This run uses the IHP SG13G2 PDK with a modified .lib file. The gates' delay, capacitance and power values were changed, so the results differ from those of the original IHP SG13G2. The other PDK files (.lef, .gds, wire RC) are unchanged.

===== config.mk =====
export PLATFORM = ihp-sg13g2
export DESIGN_NAME = mem_arbiter
export DESIGN_NICKNAME = d
export VERILOG_FILES = /design/src/rtl/mem_arbiter_pkg.sv /design/src/rtl/arb_grant_select.sv /design/src/rtl/mem_arbiter.sv
export SDC_FILE = /design/constraint.sdc
export NUM_CORES = 1
export LEC_CHECK = 0
export BUFFER_PORTS_ARGS = -buffer_cell sg13g2_buf_2
export CAP_MARGIN = 20
export CELL_PAD_IN_SITES_DETAIL_PLACEMENT = 1
export CELL_PAD_IN_SITES_GLOBAL_PLACEMENT = 2
export CORE_MARGIN = 24
export CORE_UTILIZATION = 31
export DETAILED_ROUTE_END_ITERATION = 7
export LIB_FILES = /design/modified/sg13g2_stdcell_typ_1p20V_25C.lib
export PLACE_DENSITY = 0.79
export REMOVE_ABC_BUFFERS = 1
export SETUP_SLACK_MARGIN = 0.5
export SLEW_MARGIN = 20
export SYNTH_ARGS = -nofsm -noshare
export SYNTH_HDL_FRONTEND = slang
export SYNTH_SLANG_ARGS = --single-unit

===== constraint.sdc =====
create_clock -name clk -period 8.9 [get_ports clk]
set_input_delay 0.89 -clock clk [delete_from_list [all_inputs] [get_ports clk]]
set_output_delay 0.89 -clock clk [all_outputs]
set_load 0.01 [all_outputs]

===== src/rtl/mem_arbiter_pkg.sv =====
// Shared types for the i-cache/d-cache main-memory arbiter.
// Optional feature macro: ARB_ROUND_ROBIN_EN (see arb_grant_select).
package mem_arbiter_pkg;

  localparam int ADDR_W_DEF  = 28;   // block address, byte address bits [31:4]
  localparam int BLOCK_W_DEF = 128;  // one block = 4 words

  typedef enum logic [1:0] {
    ST_IDLE = 2'd0,
    ST_REQ  = 2'd1,
    ST_WAIT = 2'd2,
    ST_ACK  = 2'd3
  } state_e;

  typedef enum logic {
    GRANT_I = 1'b0,
    GRANT_D = 1'b1
  } grant_e;

  typedef enum logic {
    OP_READ  = 1'b0,
    OP_WRITE = 1'b1
  } op_e;

endpackage


===== src/rtl/arb_grant_select.sv =====
// Combinational choice of which cache is served next.
// ARB_ROUND_ROBIN_EN undefined: d-cache always wins a tie.
// ARB_ROUND_ROBIN_EN defined: the requester not granted last wins a tie.
// With no request pending the previous grant is simply repeated.
module arb_grant_select
  import mem_arbiter_pkg::*;
(
  input  logic   i_req,
  input  logic   d_req,
  input  grant_e last_grant,
  output grant_e grant
);

  // Pick the winner from the current requests and the previous grant.
  always_comb begin
    grant = last_grant;
`ifdef ARB_ROUND_ROBIN_EN
    if (i_req && d_req) begin
      grant = (last_grant == GRANT_I) ? GRANT_D : GRANT_I;
    end else if (d_req) begin
      grant = GRANT_D;
    end else if (i_req) begin
      grant = GRANT_I;
    end
`else
    if (d_req) begin
      grant = GRANT_D;
    end else if (i_req) begin
      grant = GRANT_I;
    end
`endif
  end

endmodule


===== src/rtl/mem_arbiter.sv =====
// Serialises i-cache refills and d-cache refills/write-backs onto one
// main-memory port, one transaction at a time (IDLE -> REQ -> WAIT -> ACK).
// Optional feature macro: ARB_ROUND_ROBIN_EN (tie-break policy).
module mem_arbiter
  import mem_arbiter_pkg::*;
#(
  parameter int ADDR_W  = ADDR_W_DEF,
  parameter int BLOCK_W = BLOCK_W_DEF
) (
  input  logic               clk,
  input  logic               reset,
  input  logic               i_read,
  input  logic [ADDR_W-1:0]  i_address,
  output logic [BLOCK_W-1:0] i_readdata,
  output logic               i_busywait,
  input  logic               d_read,
  input  logic               d_write,
  input  logic [ADDR_W-1:0]  d_address,
  input  logic [BLOCK_W-1:0] d_writedata,
  output logic [BLOCK_W-1:0] d_readdata,
  output logic               d_busywait,
  output logic               mem_read,
  output logic               mem_write,
  output logic [ADDR_W-1:0]  mem_address,
  output logic [BLOCK_W-1:0] mem_writedata,
  input  logic [BLOCK_W-1:0] mem_readdata,
  input  logic               mem_busywait
);

  state_e             state_q, state_d;
  grant_e             grant_q, grant_d;
  op_e                op_q, op_d;
  logic [ADDR_W-1:0]  addr_q, addr_d;
  logic [BLOCK_W-1:0] wdata_q, wdata_d;
  logic [BLOCK_W-1:0] i_rdata_q, i_rdata_d;
  logic [BLOCK_W-1:0] d_rdata_q, d_rdata_d;
  logic               mem_read_q, mem_read_d;
  logic               mem_write_q, mem_write_d;

  logic   i_req;
  logic   d_req;
  grant_e sel_grant;

  assign i_req = i_read;
  assign d_req = d_read | d_write;

  arb_grant_select u_grant_select (
    .i_req      (i_req),
    .d_req      (d_req),
    .last_grant (grant_q),
    .grant      (sel_grant)
  );

  // Next-state, latch and memory-request logic for the transaction FSM.
  always_comb begin
    // NOTE: every output of this block gets a default first, so no path can leave a latch behind.
    state_d     = state_q;
    grant_d     = grant_q;
    op_d        = op_q;
    addr_d      = addr_q;
    wdata_d     = wdata_q;
    i_rdata_d   = i_rdata_q;
    d_rdata_d   = d_rdata_q;
    mem_read_d  = mem_read_q;
    mem_write_d = mem_write_q;

    case (state_q)
      ST_IDLE: begin
        if (i_req || d_req) begin
          grant_d = sel_grant;
          state_d = ST_REQ;
          if (sel_grant == GRANT_D) begin
            addr_d  = d_address;
            wdata_d = d_writedata;
            op_d    = d_write ? OP_WRITE : OP_READ;
          end else begin
            addr_d = i_address;
            op_d   = OP_READ;
          end
          // The memory request is registered here, never driven straight from the cache inputs.
          mem_read_d  = (op_d == OP_READ);
          mem_write_d = (op_d == OP_WRITE);
        end
      end
      ST_REQ: begin
        if (mem_busywait) begin
          state_d = ST_WAIT;
        end
      end
      ST_WAIT: begin
        if (!mem_busywait) begin
          state_d     = ST_ACK;
          mem_read_d  = 1'b0;
          mem_write_d = 1'b0;
          if (op_q == OP_READ) begin
            if (grant_q == GRANT_I) begin
              i_rdata_d = mem_readdata;
            end else begin
              d_rdata_d = mem_readdata;
            end
          end
        end
      end
      ST_ACK: begin
        state_d = ST_IDLE;
      end
      default: begin
        state_d = ST_IDLE;
      end
    endcase
  end

  // State and datapath registers; reset abandons any access in flight.
  always_ff @(posedge clk or posedge reset) begin
    if (reset) begin
      state_q     <= ST_IDLE;
      grant_q     <= GRANT_I;
      op_q        <= OP_READ;
      addr_q      <= '0;
      wdata_q     <= '0;
      i_rdata_q   <= '0;
      d_rdata_q   <= '0;
      mem_read_q  <= 1'b0;
      mem_write_q <= 1'b0;
    end else begin
      // NOTE: non-blocking assignments so every register samples the pre-edge values.
      state_q     <= state_d;
      grant_q     <= grant_d;
      op_q        <= op_d;
      addr_q      <= addr_d;
      wdata_q     <= wdata_d;
      i_rdata_q   <= i_rdata_d;
      d_rdata_q   <= d_rdata_d;
      mem_read_q  <= mem_read_d;
      mem_write_q <= mem_write_d;
    end
  end

  assign i_busywait    = i_req & ~((state_q == ST_ACK) & (grant_q == GRANT_I));
  assign d_busywait    = d_req & ~((state_q == ST_ACK) & (grant_q == GRANT_D));
  assign i_readdata    = i_rdata_q;
  assign d_readdata    = d_rdata_q;
  assign mem_read      = mem_read_q;
  assign mem_write     = mem_write_q;
  assign mem_address   = addr_q;
  assign mem_writedata = wdata_q;

endmodule


===== ihp-sg13g2_excerpts/config.mk =====
# Excerpt of ihp-sg13g2/config.mk
# The design's config.mk overrides what is set with ?=.
export DONT_USE_CELLS += \
sg13g2_lgcp_1 \
sg13g2_sighold \
sg13g2_slgcp_1 \
sg13g2_dfrbp_2
export CORE_MARGIN ?= 17.5
export PLACE_DENSITY ?= 0.65
export MIN_ROUTING_LAYER    ?= Metal2
export MAX_ROUTING_LAYER    ?= Metal5

===== ihp-sg13g2_excerpts/tech.lef =====
# Excerpt of ihp-sg13g2/lef/sg13g2_tech.lef
LAYER Metal2
  TYPE ROUTING ;
  DIRECTION VERTICAL ;
  PITCH 0.48 ;
  WIDTH 0.20 ;
END Metal2
LAYER Metal3
  TYPE ROUTING ;
  DIRECTION HORIZONTAL ;
  PITCH 0.42 ;
  WIDTH 0.20 ;
END Metal3
LAYER Metal4
  TYPE ROUTING ;
  DIRECTION VERTICAL ;
  PITCH 0.48 ;
  WIDTH 0.20 ;
END Metal4
LAYER Metal5
  TYPE ROUTING ;
  DIRECTION HORIZONTAL ;
  PITCH 0.42 ;
  WIDTH 0.20 ;
END Metal5
# Excerpt of ihp-sg13g2/lef/sg13g2_stdcell.lef
SITE CoreSite
  CLASS CORE ;
  SIZE 0.48 BY 3.78 ;
END CoreSite

===== ihp-sg13g2_excerpts/setRC.tcl =====
# Excerpt of ihp-sg13g2/setRC.tcl
# Resistance in kohm and capacitance in pF, per um of wire. Final timing uses extracted values instead.
set_layer_rc -layer Metal2 -resistance 2.53519E-03 -capacitance 1.69121E-04
set_layer_rc -layer Metal3 -resistance 1.54329E-03 -capacitance 1.82832E-04
set_layer_rc -layer Metal4 -resistance 6.31424E-04 -capacitance 1.66454E-04
set_layer_rc -layer Metal5 -resistance 6.84051E-04 -capacitance 8.57431E-05
set_wire_rc -signal -resistance 2.07259E-03 -capacitance 1.73072E-04
set_wire_rc -clock -resistance 2.48603E-03 -capacitance 1.44812E-04

===== ihp-sg13g2_excerpts/modified/cells.lib =====
/* modified .lib (not the original values) */
/* An excerpt, not the whole library; the values are the modified ones that the flow read. Cells:
   for some kinds of gate, the type with the most total area after synthesis of run 1. It also
   covers part of the worst setup path after synthesis of run 1. Delay tables are given for some
   arcs of that path, cut to the rows and columns near its slews and loads. Where several tables fit
   an arc's edges, the slowest sets its delay; tables that set no delay on this path are left out.
   Further tables are examples, with their first few index points only. Other cells, attributes and
   tables are omitted. */
/* /design/modified/sg13g2_stdcell_typ_1p20V_25C.lib (modified) */
library (sg13g2_stdcell_typ_1p20V_25C) {
  delay_model : table_lookup;
  capacitive_load_unit (1,pf);
  leakage_power_unit : "1pW";
  time_unit : "1ns";
  voltage_unit : "1V";
  input_threshold_pct_fall : 50;
  input_threshold_pct_rise : 50;
  nom_voltage : 1.2;
  output_threshold_pct_fall : 50;
  output_threshold_pct_rise : 50;
  slew_lower_threshold_pct_fall : 20;
  slew_lower_threshold_pct_rise : 20;
  slew_upper_threshold_pct_fall : 80;
  slew_upper_threshold_pct_rise : 80;
  power_lut_template (POWER_7x7ds1) {
    variable_1 : input_transition_time;
    variable_2 : total_output_net_capacitance;
  }
  lu_table_template (TIMING_DELAY_7x7ds1) {
    variable_1 : input_net_transition;
    variable_2 : total_output_net_capacitance;
  }
  power_lut_template (passive_POWER_7x1ds1) {
    variable_1 : input_transition_time;
  }
  cell (sg13g2_a22oi_1) {
    area : 10.8486;
    cell_leakage_power : 216.629;
    pin (Y) {
      direction : "output";
      function : "!((A1*A2)+(B1*B2))";
      timing () {
        related_pin : "A1";
        timing_sense : negative_unate;
        timing_type : combinational;
        cell_rise (TIMING_DELAY_7x7ds1) {
          index_1 ("0.0186, 0.0966");
          index_2 ("0.001, 0.0234, 0.039");
          values ( \
            "0.0400157, 0.137307, 0.204048", \
            "0.0607007, 0.161953, 0.228971" \
          );
        }
      }
    }
    pin (A1) {
      direction : "input";
      capacitance : 0.00397262;
      rise_capacitance : 0.00394313;
      fall_capacitance : 0.00400211;
    }
    pin (A2) {
      direction : "input";
      capacitance : 0.00396248;
      rise_capacitance : 0.00402824;
      fall_capacitance : 0.00389674;
    }
    pin (B1) {
      direction : "input";
      capacitance : 0.00388847;
      rise_capacitance : 0.00406406;
      fall_capacitance : 0.0037129;
    }
    pin (B2) {
      direction : "input";
      capacitance : 0.0038597;
      rise_capacitance : 0.00394085;
      fall_capacitance : 0.00377856;
    }
  }
  cell (sg13g2_and2_1) {
    area : 9.072;
    cell_leakage_power : 158.251;
    pin (X) {
      direction : "output";
      function : "(A*B)";
      timing () {
        related_pin : "A";
        timing_sense : positive_unate;
        timing_type : combinational;
        cell_rise (TIMING_DELAY_7x7ds1) {
          index_1 ("0.0186, 0.0966");
          index_2 ("0.001, 0.0234, 0.039");
          values ( \
            "0.0510491, 0.104013, 0.137664", \
            "0.0758351, 0.129549, 0.163141" \
          );
        }
      }
    }
    pin (A) {
      direction : "input";
      capacitance : 0.00264426;
      rise_capacitance : 0.00264614;
      fall_capacitance : 0.00264237;
    }
    pin (B) {
      direction : "input";
      capacitance : 0.00263756;
      rise_capacitance : 0.00269308;
      fall_capacitance : 0.00258205;
    }
  }
  cell (sg13g2_buf_1) {
    area : 7.2576;
    pin (X) {
      direction : "output";
      function : "A";
      timing () {
        related_pin : "A";
        timing_sense : positive_unate;
        timing_type : combinational;
        cell_rise (TIMING_DELAY_7x7ds1) {
          index_1 ("0.0186, 0.0966");
          index_2 ("0.001, 0.0234, 0.039");
          values ( \
            "0.0457248, 0.10609, 0.14618", \
            "0.0763364, 0.13729, 0.177445" \
          );
        }
      }
    }
    pin (A) {
      direction : "input";
      capacitance : 0.00310084;
      rise_capacitance : 0.00314104;
      fall_capacitance : 0.00306065;
    }
  }
  cell (sg13g2_buf_8) {
    area : 23.5872;
    cell_leakage_power : 741.178;
    pin (X) {
      direction : "output";
      function : "A";
      internal_power () {
        related_pin : "A";
        rise_power (POWER_7x7ds1) {
          index_1 ("0.0186, 0.0966");
          index_2 ("0.001, 0.1872, 0.312");
          values ( \
            "0.0250961, 0.0279663, 0.0281115", \
            "0.0246017, 0.0265878, 0.0272745" \
          );
        }
      }
    }
    pin (A) {
      direction : "input";
      capacitance : 0.0117351;
      rise_capacitance : 0.0119311;
      fall_capacitance : 0.0115391;
    }
  }
  cell (sg13g2_dfrbpq_1) {
    area : 48.9888;
    cell_leakage_power : 1041.45;
    pin (Q) {
      direction : "output";
      function : "IQ";
      timing () {
        related_pin : "CLK";
        timing_sense : non_unate;
        timing_type : rising_edge;
        cell_rise (TIMING_DELAY_7x7ds1) {
          index_1 ("0.0186, 0.0966, 0.174");
          index_2 ("0.001, 0.0234");
          values ( \
            "0.12036, 0.170598", \
            "0.14929, 0.199971", \
            "0.169055, 0.219643" \
          );
        }
      }
    }
    pin (CLK) {
      direction : "input";
      capacitance : 0.00332362;
      rise_capacitance : 0.00356322;
      fall_capacitance : 0.00304408;
      internal_power () {
        rise_power (passive_POWER_7x1ds1) {
          index_1 ("0.0186, 0.0966");
          values ( \
            "0.00706995, 0.00682272" \
          );
        }
      }
    }
    pin (D) {
      direction : "input";
      capacitance : 0.00170354;
      rise_capacitance : 0.00169144;
      fall_capacitance : 0.00171566;
    }
    pin (RESET_B) {
      direction : "input";
      capacitance : 0.00610399;
      rise_capacitance : 0.00611591;
      fall_capacitance : 0.00609406;
    }
    ff (IQ,IQN) {
      clear : "RESET_B'";
      clocked_on : "CLK";
      next_state : "D";
    }
  }
  cell (sg13g2_inv_1) {
    area : 5.4432;
    cell_leakage_power : 122.226;
    pin (Y) {
      direction : "output";
      function : "!(A)";
      timing () {
        related_pin : "A";
        timing_sense : negative_unate;
        timing_type : combinational;
        cell_rise (TIMING_DELAY_7x7ds1) {
          index_1 ("0.0186, 0.0966");
          index_2 ("0.001, 0.0234");
          values ( \
            "0.0201534, 0.083199", \
            "0.0390367, 0.124831" \
          );
        }
      }
    }
    pin (A) {
      direction : "input";
      capacitance : 0.00312552;
      rise_capacitance : 0.00318193;
      fall_capacitance : 0.00306912;
    }
  }
  cell (sg13g2_mux2_1) {
    area : 18.144;
    cell_leakage_power : 401.533;
    pin (X) {
      direction : "output";
      function : "(!S*A0)+(S*A1)";
      timing () {
        related_pin : "A0";
        timing_sense : positive_unate;
        timing_type : combinational;
        cell_rise (TIMING_DELAY_7x7ds1) {
          index_1 ("0.0186, 0.0966");
          index_2 ("0.001, 0.0234, 0.039");
          values ( \
            "0.0730967, 0.138437, 0.179507", \
            "0.105955, 0.171603, 0.212762" \
          );
        }
      }
      internal_power () {
        related_pin : "S";
        rise_power (POWER_7x7ds1) {
          index_1 ("0.0186, 0.0966");
          index_2 ("0.001, 0.0234");
          values ( \
            "0.0084414, 0.00879535", \
            "0.00835645, 0.00869246" \
          );
        }
      }
    }
    pin (A0) {
      direction : "input";
      capacitance : 0.00275274;
      rise_capacitance : 0.00279478;
      fall_capacitance : 0.0027107;
    }
    pin (A1) {
      direction : "input";
      capacitance : 0.00285576;
      rise_capacitance : 0.00289763;
      fall_capacitance : 0.0028139;
    }
    pin (S) {
      direction : "input";
      capacitance : 0.00499981;
      rise_capacitance : 0.00504562;
      fall_capacitance : 0.00495399;
    }
  }
  cell (sg13g2_nand2b_1) {
    area : 9.072;
    cell_leakage_power : 176.207;
    pin (Y) {
      direction : "output";
      function : "!(!A_N*B)";
      timing () {
        related_pin : "A_N";
        timing_sense : positive_unate;
        timing_type : combinational;
        cell_rise (TIMING_DELAY_7x7ds1) {
          index_1 ("0.0186, 0.0966");
          index_2 ("0.001, 0.0234");
          values ( \
            "0.0338584, 0.0764159", \
            "0.0555367, 0.0984653" \
          );
        }
      }
    }
    pin (A_N) {
      direction : "input";
      capacitance : 0.00275788;
      rise_capacitance : 0.00279468;
      fall_capacitance : 0.00272108;
    }
    pin (B) {
      direction : "input";
      capacitance : 0.00372121;
      rise_capacitance : 0.00386676;
      fall_capacitance : 0.00357566;
    }
  }
  cell (sg13g2_nor2b_1) {
    area : 9.072;
    cell_leakage_power : 151.099;
    pin (Y) {
      direction : "output";
      function : "!(A+!B_N)";
      timing () {
        related_pin : "A";
        timing_sense : negative_unate;
        timing_type : combinational;
        cell_rise (TIMING_DELAY_7x7ds1) {
          index_1 ("0.0186, 0.0966");
          index_2 ("0.001, 0.0234");
          values ( \
            "0.0233125, 0.110938", \
            "0.0384477, 0.134218" \
          );
        }
      }
    }
    pin (A) {
      direction : "input";
      capacitance : 0.00312812;
      rise_capacitance : 0.0032072;
      fall_capacitance : 0.00304905;
    }
    pin (B_N) {
      direction : "input";
      capacitance : 0.00242455;
      rise_capacitance : 0.00245686;
      fall_capacitance : 0.00239224;
    }
  }
  cell (sg13g2_o21ai_1) {
    area : 9.072;
    cell_leakage_power : 167.165;
    pin (Y) {
      direction : "output";
      function : "!((A1+A2)*B1)";
      timing () {
        related_pin : "B1";
        timing_sense : negative_unate;
        timing_type : combinational;
        when : "(!A1 * A2)";
        cell_fall (TIMING_DELAY_7x7ds1) {
          index_1 ("0.0186, 0.0966, 0.174");
          index_2 ("0.001, 0.0234");
          values ( \
            "0.0338911, 0.139217", \
            "0.0569638, 0.183045", \
            "0.0692157, 0.22051" \
          );
        }
      }
    }
    pin (A1) {
      direction : "input";
      capacitance : 0.00441673;
      rise_capacitance : 0.00453808;
      fall_capacitance : 0.00429539;
    }
    pin (A2) {
      direction : "input";
      capacitance : 0.00437619;
      rise_capacitance : 0.00462108;
      fall_capacitance : 0.00413129;
    }
    pin (B1) {
      direction : "input";
      capacitance : 0.00420462;
      rise_capacitance : 0.0043225;
      fall_capacitance : 0.00408673;
    }
  }
  cell (sg13g2_or2_1) {
    area : 9.072;
    cell_leakage_power : 150.512;
    pin (X) {
      direction : "output";
      function : "(A+B)";
      timing () {
        related_pin : "A";
        timing_sense : positive_unate;
        timing_type : combinational;
        cell_rise (TIMING_DELAY_7x7ds1) {
          index_1 ("0.0186, 0.0966");
          index_2 ("0.001, 0.0234, 0.039");
          values ( \
            "0.040584, 0.0880855, 0.119357", \
            "0.0673419, 0.11522, 0.14653" \
          );
        }
      }
    }
    pin (A) {
      direction : "input";
      capacitance : 0.00274031;
      rise_capacitance : 0.00272982;
      fall_capacitance : 0.00275079;
    }
    pin (B) {
      direction : "input";
      capacitance : 0.0025498;
      rise_capacitance : 0.00260735;
      fall_capacitance : 0.00249225;
    }
  }
}

(results with the modified .lib)
# [Use of the excerpt's cells after synthesis of run 1]
[synth_cells_by_type] cell="dfrbpq_1" count=418 total_area_um2=20477.3
[synth_cells_by_type] cell="mux2_1" count=412 total_area_um2=7475.3
[synth_cells_by_type] cell="buf_8" count=29 total_area_um2=684.0
[synth_cells_by_type] cell="inv_1" count=61 total_area_um2=332.0
[synth_cells_by_type] cell="a22oi_1" count=29 total_area_um2=314.6
[synth_cells_by_type] cell="nor2b_1" count=28 total_area_um2=254.0
[synth_cells_by_type] cell="buf_1" count=9 total_area_um2=65.3
[synth_cells_by_type] cell="o21ai_1" count=5 total_area_um2=45.4
[synth_cells_by_type] cell="and2_1" count=3 total_area_um2=27.2
[synth_cells_by_type] cell="nand2b_1" count=3 total_area_um2=27.2
[synth_cells_by_type] cell="or2_1" count=1 total_area_um2=9.1
[synth_cells_by_type] cell="types not in the excerpt (11)" count=40 total_area_um2=497.1
[synth_cells_by_type] cell="all cells" count=1038 total_area_um2=30208.7

# [Cell delays on the worst setup path before layout of run 1]
# Ideal clock, no wire load.
[synth_launch] path_kind="input-to-output" port_arrival_ns=0.8900
[synth_arcs] cell="buf_1" arc="A -> X" edge_in_out="rise -> rise" in_slew_ns=0.0000 fanout=5 load_cap_pF=0.0172 arc_delay_ns=0.0819 out_arrival_ns=0.9719
[synth_arcs] cell="buf_1" arc="A -> X" edge_in_out="rise -> rise" in_slew_ns=0.0724 fanout=10 load_cap_pF=0.0276 arc_delay_ns=0.1384 out_arrival_ns=1.1103
[synth_arcs] cell="o21ai_1" arc="B1 -> Y" edge_in_out="rise -> fall" in_slew_ns=0.1111 fanout=1 load_cap_pF=0.0031 arc_delay_ns=0.0713 out_arrival_ns=1.1816
[synth_arcs] cell="inv_1" arc="A -> Y" edge_in_out="fall -> rise" in_slew_ns=0.0524 fanout=1 load_cap_pF=0.0100 arc_delay_ns=0.0576 out_arrival_ns=1.2392
[synth_capture] t_arrival_ns=1.2392 required_time_ns=8.0100 path_slack_ns=6.7708

(results with the modified .lib)
==> run_results.csv, run 1 <==
group,metric,value,unit
clock_tree,htreeDepth,3,
synthesis,syn_area,30210,um2
setup_path,rr_endpoint,"i_readdata[86]",
die,die_h,360.2,um
clock_tree,cts_resized,0,
timing,setup_viol,0,
timing,drv_fanout,0,
timing,clock_skew,0.009977,ns
placed_design,portBuffers,733,
power_and_ir_drop,p_seq_share,46.4,%
routing,dr.pass1.iters,4,
routing,drt-initial-drc-count,466,
die,num_io_pins,734,
timing,fin_crit,2.858,ns
global_route,grt_overflow_total,0,
synthesis,ys_types,22,
die,die-area,129700,um2
global_route,antenna_found_initial,2,
worst_hold_path,whs_endpoint,"mem_address[14]",
worst_hold_path,min_path_type,"reg2reg",
timing,relSlewSlack,84.67,%
clock_tree,clkSlewWorstSetupHoldPaths,0.02,ns
setup_path,slowest_stage,"buf_1",
power_and_ir_drop,p_clk_share,23.1,%
placed_design,placed_cells,1853,
routing,ant_nets,0,
global_route,grt_pass1_vias,13590,
routing,wl_metal2,34.71,mm
clock_tree,cts_setup_buffers,0,
power_and_ir_drop,sw_frac_of_total,33.81,%
synthesis,syn_area_per_cell,29.10,um2
setup_path,critPathArrivalTime,3.00,ns
power_and_ir_drop,p_comb_share,30.5,%
synthesis,yosys_warnings,1,
setup_path,end_kind,"asynchronous set/reset pin",
power_and_ir_drop,ir_worst_vdd,1735,uV
final_layout,area_growth,31.80,%
die,tapCellCount,0,
die,core_area,95530,um2
power_and_ir_drop,cellLeakagePower,3926,nW
timing,min_period_over_period,32.12,%
clock_tree,clk_path_buf_depth,3,
timing,holdWs,0.2369,ns
final_layout,stdcell_count,1919,
timing,final_max_slew_viol_count,0,
power_and_ir_drop,powerDensity,153.1,nW/um2
synthesis,ys_seq_area_share,67.79,%
routing,via_count,11300,
setup_path,path_cells,"buf_2 > inv_1 > buf_1 > buf_1 > buf_1 > buf_1 > buf_1 > buf_1 > buf_1 > buf_1",
routing,route.metal3.wl,59.71,mm
final_layout,fin_nets,2235,
die,die_w,360.2,um
clock_tree,hold_buffers,0,
setup_path,worstSetupPathType,"in2async",
synthesis,synth_seq_cells,418,
setup_path,r2r_cells,9,
setup_path,slowest_delay,0.26,ns
timing,tightest_slew,0.3845,ns
job,drv_cap,0,
placed_design,dp_slack,5.708,ns
setup_path,rrSetupSlack,6.83,ns
die,start_util,31.62,%
final_layout,n_antenna_cell,0,
setup_path,start_kind,"primary input",
clock_tree,numCtsBuffers,62,
clock_tree,clock-root-buffer,"buf_16",
synthesis,syn_inst,1038,
timing,grt_setup_unrepaired,"no",
setup_path,r2r_start,"state_q[1]",
final_layout,layout-drive-gt1-share,41.74,%
routing,finalWirelength,94.84,mm
power_and_ir_drop,power.total,6.096,mW
clock_tree,cts_tree,"built",
final_layout,fillers,6053,
worst_hold_path,hold_start,"mem_address[14]",
timing,hold_violations,0,
clock_tree,insertion_delay,0.30,ns
die,fp-row-count,81,
setup_path,crit_top_cell,"buf_1",
setup_path,cp_data_required_time,9.05,ns
routing,post-route-drc-count,0,
timing,setup_slack,6.042,ns
global_route,grt_start_max_net_pins,9,
routing,dr_wl_metal4,370,um
global_route,grt_pass1_wl,128.4,mm
power_and_ir_drop,intPower,4.031,mW
power_and_ir_drop,switching_power,2.061,mW
placed_design,gp_congestion,0.6776,
status,status,"finished clean",
setup_path,cp_max_fo,8,
clock_tree,clock-sinks,418,
global_route,groute.usage.overall,9.222,%
routing,wl_per_cell,49.42,um
worst_hold_path,hold_depth,2,
routing,viasPerCell,5.890,
timing,fmax,349.9,MHz
placed_design,dp_hpwl,80.93,mm
==> power by group through the flow <==
stage	Sequential [mW]	Combinational, mW	Clock (mW)
6_report	2.83	1.86	1.41
5_1_grt	2.90	2.00	1.48
4_1_cts	2.83	1.88	1.42
3_5_place_dp	2.82	1.88	0
3_3_place_gp	2.81	1.86	0
2_1_floorplan	2.93	0.871	0
==> Yosys cell counts (all sizes together) <==
| cell | count | area [um2] |
|---|---|---|
| nand4 | 1 | 10.89 |
| or2 | 1 | 9.072 |
| a21oi | 2 | 18.14 |
| and2 | 3 | 27.22 |
| inv | 61 | 332.0 |
| mux2 | 412 | 7475 |
| o21ai | 5 | 45.36 |
| buf | 61 | 1076 |
| dfrbpq | 418 | 20480 |
| nor4 | 1 | 21.77 |
| a21o | 3 | 38.10 |
| nand2 | 2 | 14.52 |
| nor2b | 28 | 254.0 |
| nand2b | 4 | 41.73 |
| nand3 | 1 | 9.072 |
| a22oi | 29 | 314.6 |
| nor2 | 6 | 43.55 |
==> layer usage <==
| layer | global-route usage, % | part of all wire [%] | vias up |
|---|---|---|---|
| Metal5 | 0 | 0.052 | - |
| Metal4 | 0.05757 | 0.39 | 6 |
| Metal3 | 20.89 | 63 | 91 |
| Metal2 | 15.19 | 37 | 5506 |
| Metal1 | - | - | 5700 |
==> registers in the layout (all words and copies together) (netlist names) <==
| signal | cells |
|---|---|
| i_readdata | 128 |
| mem_read | 1 |
| op_q | 1 |
| mem_writedata | 128 |
| mem_write | 1 |
| d_readdata | 128 |
| mem_address | 28 |
| grant_q | 1 |
| state_q | 2 |
==> cell families (layout without fill, tap and decap cells) <==
logic type,after synthesis,after routing,synth area share [%]
compound gates,39,39,1.378
simple gates,47,47,1.429
flops,418,418,67.79
mux,412,412,24.75
buf+inv,122,1003,4.661
==> layout make-up <==
| class | instances | area, um2 | area share, % |
|---|---|---|---|
| clock buffers | 66 | 2994 | 7.519 |
| inverters | 61 | 332.0 | 0.8339 |
| multi-input cells | 498 | 8324 | 20.91 |
| flip-flops and latches | 418 | 20480 | 51.43 |
| repair buffers | 876 | 7688 | 19.31 |
==> critical path: cells and delay by family <==
| kind | cells | cell delay, ns |
|---|---|---|
| buffers and inverters | 10 | 2.10 |
==> worst max-delay path by stage <==
stage / startpoint / end / slack, ns
after CTS: reset / mem_writedata[97] / 6.05
after global routing: reset / mem_writedata[19] / 5.88
after detailed placement: reset / mem_writedata[97] / 5.71
after floorplan: reset / d_readdata[0] / -0.10
final: reset / mem_writedata[48] / 6.04
after global placement: reset / mem_writedata[19] / 5.80
==> placed cells by master, fill, tap and decap left out, types with 2 or more instances in the layout <==
| master | n |
|---|---|
| nand2_1 | 2 |
| buf_2 | 733 |
| o21ai_1 | 5 |
| mux2_1 | 412 |
| buf_16 | 66 |
| a21oi_1 | 2 |
| nor2_1 | 6 |
| nor2b_1 | 28 |
| dfrbpq_1 | 418 |
| a22oi_1 | 29 |
| a21o_1 | 3 |
| inv_1 | 61 |
| and2_1 | 3 |
| nand2b_1 | 3 |
| buf_1 | 143 |
==> through the flow <==
step	TNS [ns]	utilization [%]	area [um2]
5_1_grt	0	41.68	39820
3_5_place_dp	0	38.55	36820
3_3_place_gp	0	38.55	36820
6_report	0	41.68	39820
4_1_cts	0	41.68	39820
2_1_floorplan	-42.35	-	29130
No activity file was read; power rests on OpenSTA's default activity.
==> run 2, diff against run 1 <==
--- a/config.mk
+++ b/config.mk
@@ -5,15 +5,16 @@
 export SDC_FILE = /design/constraint.sdc
 export NUM_CORES = 1
 export LEC_CHECK = 0
+export ABC_AREA = 1
 export BUFFER_PORTS_ARGS = -buffer_cell sg13g2_buf_2
 export CAP_MARGIN = 20
 export CELL_PAD_IN_SITES_DETAIL_PLACEMENT = 1
 export CELL_PAD_IN_SITES_GLOBAL_PLACEMENT = 2
 export CORE_MARGIN = 24
-export CORE_UTILIZATION = 31
+export CORE_UTILIZATION = 33
 export DETAILED_ROUTE_END_ITERATION = 7
 export LIB_FILES = /design/modified/sg13g2_stdcell_typ_1p20V_25C.lib
-export PLACE_DENSITY = 0.79
+export PLACE_DENSITY = 0.83
 export REMOVE_ABC_BUFFERS = 1
 export SETUP_SLACK_MARGIN = 0.5
 export SLEW_MARGIN = 20
==> constraint.sdc (replaced) <==
create_clock -name clk -period 2.97 [get_ports clk]
set_input_delay 0.297 -clock clk [delete_from_list [all_inputs] [get_ports clk]]
set_output_delay 0.297 -clock clk [all_outputs]
set_load 0.01 [all_outputs]
(results with the modified .lib)
==> run_results.csv, run 2 <==
group,metric,value,unit
setup_path,path_cells,"inv_4 > nor2_2 > nand2_2 > nor2_2 > buf_2 > buf_1 > buf_1 > buf_1 > buf_1 > nand2_1 > nand2_2",
routing,dr_wl_metal4,581,um
routing,post-route-drc-count,0,
power_and_ir_drop,switching_power,7.090,mW
synthesis,syn_inst,1907,
timing,grt_setup_unrepaired,"no",
setup_path,cp_max_fo,8,
job,drv_cap,0,
routing,dr.pass1.iters,6,
die,core_area,104100,um2
global_route,antenna_found_initial,1,
power_and_ir_drop,cellLeakagePower,4121,nW
power_and_ir_drop,power.total,18.21,mW
setup_path,slowest_delay,0.19,ns
die,tapCellCount,0,
routing,wl_per_cell,36.64,um
timing,hold_violations,0,
timing,holdWs,0.1384,ns
timing,drv_fanout,0,
die,num_io_pins,734,
worst_hold_path,hold_depth,3,
power_and_ir_drop,sw_frac_of_total,38.93,%
timing,min_period_over_period,52.49,%
synthesis,synth_seq_cells,418,
clock_tree,hold_buffers,0,
clock_tree,cts_setup_buffers,0,
final_layout,final_cell_area,43290,um2
timing,tightest_slew,0.4076,ns
global_route,grt_start_max_net_pins,9,
clock_tree,cts_resized,0,
final_layout,final_cell_mix,"buf_2 (737), nand2_1 (463), dfrbpq_1 (418), nand2_2 (401), buf_1 (210)",
setup_path,cp_data_required_time,3.17,ns
synthesis,syn_area_per_cell,18.17,um2
final_layout,final_util,41.58,%
routing,ant_nets,0,
final_layout,stdcell_count,2820,
final_layout,layout-drive-gt1-share,43.01,%
timing,relSlewSlack,83.75,%
clock_tree,clock-root-buffer,"buf_16",
routing,drt-initial-drc-count,566,
setup_path,rrSetupSlack,1.41,ns
placed_design,place_area,40290,um2
global_route,groute.usage.overall,9.432,%
routing,via_count,15210,
worst_hold_path,min_path_type,"in2reg",
synthesis,ys.flop_type,"dfrbpq_1",
clock_tree,htreeDepth,3,
synthesis,synth_common_cells,"nand2_1 (463), dfrbpq_1 (418), nand2_2 (401)",
setup_path,r2r_cells,11,
global_route,grt_overflow_total,0,
synthesis,synth_comb_area_leader,"simple AND/OR/NAND/NOR gates",
synthesis,synth_largest_area_cell,"dfrbpq_1",
setup_path,worstSetupPathType,"reg2reg",
setup_path,rr_endpoint,"i_readdata[127]",
synthesis,synth.most_common_cell,"nand2_1",
timing,clock_skew,0.007651,ns
power_and_ir_drop,intPower,11.12,mW
clock_tree,cts_tree,"built",
placed_design,dp_hpwl,88.14,mm
synthesis,ys_types,18,
worst_hold_path,whs_endpoint,"d_readdata[122]",
routing,viasPerCell,5.393,
synthesis,synth_compound_area_share,3.457,%
setup_path,crit_top_cell,"buf_1",
setup_path,start_kind,"flip-flop",
routing,finalWirelength,103.3,mm
worst_hold_path,hold_start,"mem_readdata[122]",
clock_tree,clk_path_buf_depth,3,
setup_path,slowest_stage,"buf_1",
routing,route.metal3.wl,51.58,mm
power_and_ir_drop,p_clk_share,23.3,%
synthesis,yosys.area_share.simple,26.86,%
die,start_util,33.28,%
timing,fmax,641.4,MHz
synthesis,yosys_warnings,1,
synthesis,ys_seq_area_share,59.11,%
final_layout,fin_nets,3136,
synthesis,ys_top_cells_by_area,"dfrbpq_1 (59%), nand2_2 (13%), nand2_1 (9.7%)",
global_route,grt_pass1_vias,17060,
timing,final_max_slew_viol_count,0,
clock_tree,clkSlewWorstSetupHoldPaths,0.02,ns
final_layout,final_common_cell,"buf_2",
setup_path,critPathLaunch,"state_q[1]",
placed_design,gp_congestion,0.6696,
timing,fin_crit,1.559,ns
die,die_h,372.0,um
setup_path,end_kind,"flip-flop",
final_layout,area_growth,24.95,%
synthesis,synth_top_area_share,59.11,%
die,die_w,372.0,um
setup_path,critPathArrivalTime,1.76,ns
placed_design,portBuffers,733,
synthesis,syn_area,34640,um2
clock_tree,clock-sinks,418,
placed_design,placed_cells,2754,
power_and_ir_drop,powerDensity,420.7,nW/um2
die,fp-row-count,85,
status,status,"finished clean",
global_route,grt_pass1_wl,144.8,mm
clock_tree,insertion_delay,0.29,ns
setup_path,r2r_start,"state_q[1]",
power_and_ir_drop,p_comb_share,29.7,%
final_layout,n_antenna_cell,0,
timing,setup_viol,0,
clock_tree,numCtsBuffers,62,
power_and_ir_drop,p_seq_share,47.0,%
synthesis,synth_xor_area_share,0,%
power_and_ir_drop,ir_worst_vdd,11390,uV
routing,wl_metal2,51.08,mm
synthesis,synthMuxAreaShare,0,%
die,die-area,138400,um2
-- run 2: cell types whose count changed in the layout (fill, tap and decap cells not counted), sizes merged, moves of 3 or more --
| cell | change |
|---|---|
| and2 | -3 |
| a21o | -3 |
| inv | +132 |
| mux2 | -412 |
| nand3 | +57 |
| nor2b | -27 |
| buf | +72 |
| nor2 | +129 |
| a21oi | +130 |
| a22oi | -29 |
| o21ai | -5 |
| nand2 | +862 |
-- run 2: worst max path at each step --
| stage | end | slack (ns) | depth (start not counted) |
|---|---|---|---|
| 6_report | i_readdata[127] | 1.41 | 11 |
| 5_1_grt | i_readdata[2] | 1.23 | 11 |
| 4_1_cts | i_readdata[2] | 1.34 | 11 |
| 3_5_place_dp | i_readdata[127] | 1.19 | 11 |
| 3_3_place_gp | i_readdata[83] | 1.24 | 11 |
| 2_1_floorplan | d_readdata[0] | -5.44 | 1 |
-- run 2: cell families (layout without fill, tap and decap cells) --
kind of cell | Yosys count | count (layout)
and+or+nand+nor | 1063 | 1063
DFF | 418 | 418
buffers and inverters | 294 | 1207
AOI/OAI and AO/OA | 132 | 132
-- run 2: final cells by class --
type | count | area [um2]
Clock buffer | 66 | 2994
Multi-Input combinational cell | 1195 | 10500
Inverter | 193 | 1081
Fill cell | 7257 | 60810
Timing Repair Buffer | 948 | 8234
Sequential cell | 418 | 20480
-- run 2: metrics by stage --
step	setup TNS, ns	worst slack (ns)
finish	0	1.411
global route	0	1.234
CTS	0	1.343
detailed placement	0	1.186
global placement	0	1.237
floorplan	-2298.16	-5.438
-- run 2: worst max-delay path: cells and delay by family (launching register included) --
| kind | cells | cell delay [ns] |
|---|---|---|
| buffers and inverters | 6 | 0.94 |
| DFF | 1 | 0.18 |
| and+or+nand+nor | 5 | 0.35 |
-- run 2: per-layer routing --
metal | share of wire, % | vias to the layer above | GRT usage, %
Metal1 | - | 7937 | -
Metal5 | 0.072 | - | 0
Metal4 | 0.56 | 6 | 0.03975
Metal3 | 50 | 103 | 16.88
Metal2 | 49 | 7162 | 21.14
-- run 2: power groups by stage --
stage               Clock (mW)  Combinational (mW)  Sequential (mW)
floorplan                    0                2.10             8.84
global placement             0                5.31             8.51
detailed placement           0                5.48             8.58
CTS                       4.28                5.49             8.57
global route              4.48                5.99             8.76
finish                    4.24                5.41             8.56
==> run 3, diff against run 2 <==
--- a/config.mk
+++ b/config.mk
@@ -5,16 +5,16 @@
 export SDC_FILE = /design/constraint.sdc
 export NUM_CORES = 1
 export LEC_CHECK = 0
-export ABC_AREA = 1
+export ABC_AREA = 0
 export BUFFER_PORTS_ARGS = -buffer_cell sg13g2_buf_2
 export CAP_MARGIN = 20
 export CELL_PAD_IN_SITES_DETAIL_PLACEMENT = 1
 export CELL_PAD_IN_SITES_GLOBAL_PLACEMENT = 2
 export CORE_MARGIN = 24
-export CORE_UTILIZATION = 33
+export CORE_UTILIZATION = 34
 export DETAILED_ROUTE_END_ITERATION = 7
 export LIB_FILES = /design/modified/sg13g2_stdcell_typ_1p20V_25C.lib
-export PLACE_DENSITY = 0.83
+export PLACE_DENSITY = 0.82
 export REMOVE_ABC_BUFFERS = 1
 export SETUP_SLACK_MARGIN = 0.5
 export SLEW_MARGIN = 20
==> constraint.sdc (replaced) <==
create_clock -name clk -period 1.61 [get_ports clk]
set_input_delay 0.161 -clock clk [delete_from_list [all_inputs] [get_ports clk]]
set_output_delay 0.161 -clock clk [all_outputs]
set_load 0.01 [all_outputs]
(results with the modified .lib)
==> run_results.csv, run 3 (synthesis gave the netlist of run 1 again) <==
group,metric,value,unit
status,status,"finished clean",
routing,viasPerCell,5.893,
timing,drv_fanout,0,
die,tapCellCount,0,
routing,drt-initial-drc-count,653,
die,die-area,119800,um2
final_layout,fillers,5218,
clock_tree,insertion_delay,0.30,ns
timing,holdWs,0.05854,ns
routing,post-route-drc-count,0,
routing,wl_per_cell,46.38,um
global_route,grt_pass1_wl,139.7,mm
timing,fin_crit,1.050,ns
clock_tree,clkSlewWorstSetupHoldPaths,0.02,ns
global_route,grt_start_max_net_pins,9,
die,die_w,346.1,um
global_route,groute.usage.overall,10.67,%
timing,final_max_slew_viol_count,0,
setup_path,cp_max_fo,8,
clock_tree,clock-root-buffer,"buf_16",
clock_tree,numCtsBuffers,62,
routing,ant_nets,0,
global_route,antenna_found_initial,0,
final_layout,fin_nets,2501,
setup_path,slowest_stage,"and2_2",
die,die_h,346.1,um
clock_tree,cts_tree,"built",
setup_path,cp_data_required_time,1.81,ns
die,start_util,34.37,%
placed_design,dp_hpwl,75.72,mm
die,fp-row-count,78,
routing,via_count,12880,
final_layout,final_cell_mix,"buf_2 (769), dfrbpq_1 (417), mux2_1 (412), dlygate4sd3_1 (240), buf_1 (109)",
timing,clock_skew,0.008830,ns
power_and_ir_drop,ir_worst_vdd,11870,uV
power_and_ir_drop,cellLeakagePower,3261,nW
setup_path,critPathArrivalTime,1.25,ns
final_layout,final_util,50.37,%
routing,dr.pass1.iters,5,
job,drv_cap,0,
placed_design,portBuffers,733,
clock_tree,clock-sinks,418,
placed_design,gp_congestion,0.6628,
timing,relSlewSlack,88.34,%
placed_design,dp_slack,0.2654,ns
final_layout,regArea,20480,um2
timing,min_period_over_period,65.22,%
final_layout,area_growth,46.54,%
setup_path,slowest_delay,0.20,ns
power_and_ir_drop,powerDensity,776.8,nW/um2
die,core_area,87890,um2
global_route,grt_overflow_total,0,
timing,hold_violations,0,
global_route,grt_pass1_vias,14670,
timing,setup_viol,0,
final_layout,n_antenna_cell,0,
timing,fmax,952.3,MHz
setup_path,path_cells,"nor2_2 > and2_2 > buf_8 > buf_4 > buf_1 > mux2_1",
setup_path,start_kind,"flip-flop",
timing,setup_slack,0.5600,ns
die,num_io_pins,734,
timing,tightest_slew,0.2924,ns
final_layout,multi_input_area,8330,um2
final_layout,final_common_cell,"buf_2",
timing,grt_setup_unrepaired,"yes",
setup_path,worstSetupPathType,"reg2reg",
clock_tree,htreeDepth,3,
routing,finalWirelength,101.3,mm
final_layout,layout-drive-gt1-share,39.54,%
setup_path,end_kind,"flip-flop",
clock_tree,clk_path_buf_depth,3,
worst_hold_path,min_path_type,"in2reg",
==> run 3: cell types whose count changed in the layout (fill, tap and decap cells not counted), sizes merged, moves of 27 or more <==
cell         delta
a21oi         -130
a22oi          +29
buf            -46
dlygate4sd3   +240
inv           -132
mux2          +412
nand2         -862
nand3          -57
nor2          -129
nor2b          +27
==> run 3: where the power goes <==
group	total (mW)	internal [mW]	switching, mW
clock	7.81	4.05	3.76
sequential	15.7	13.5	2.20
combinational	10.9	5.10	5.80
==> run 3: final timing paths <==
kind / startpoint / endpoint / slack [ns] / cells past startpoint
min: d_writedata[1] / mem_writedata[1] / 0.06 / 2
max in group asynchronous: reset / i_readdata[4] / 0.72 / 5
max reg2reg: state_q[1] / mem_writedata[114] / 0.56 / 6
max: state_q[1] / mem_writedata[114] / 0.56 / 6
min in group asynchronous: reset / i_readdata[44] / 0.38 / 3
min reg2reg: mem_address[20] / mem_address[20] / 0.23 / 2
==> run 3: critical path, delay by kind of cell, from the launching register on <==
kind                   cells  cell delay (ns)
buffers and inverters      3             0.34
flip-flops                 1             0.16
multiplexers               1             0.18
AND/OR/NAND/NOR            2             0.27
==> run 3: layout make-up <==
| class | count | share of cell area, % |
|---|---|---|
| Timing Repair Buffer | 1142 | 27.41 |
| Clock buffer | 66 | 6.763 |
| Multi-Input combinational cell | 498 | 18.82 |
| Inverter | 61 | 0.7500 |
| Sequential cell | 418 | 46.26 |
==> run 3: stage by stage <==
step	TNS, ns	cell area (um2)	cells	total power [mW]
finish	0	44270	2185	34.39
global placement	0	37180	1874	25.56
floorplan	-3477.39	29130	977	21.02
CTS	0	44090	2180	34.02
global route	0	44270	2185	35.92
detailed placement	0	37200	1877	25.86
==> run 3: what timing repair did <==
item,4_1_cts,5_1_grt
hold buffers,236,4
hold endpoints to repair,332,4
pin swaps,1,1
resized for setup,15,26
setup buffers,1,1
setup endpoints to repair,167,110
==> run 3: metal layers <==
layer / global-route usage (%) / wire length [um] / vias to the layer above
Metal2: 24.75 / 50790 / 6406
Metal4: 0.3464 / 2204 / 2
Metal1: - / - / 6261
Metal5: 0 / 5 / -
Metal3: 18.20 / 48340 / 207
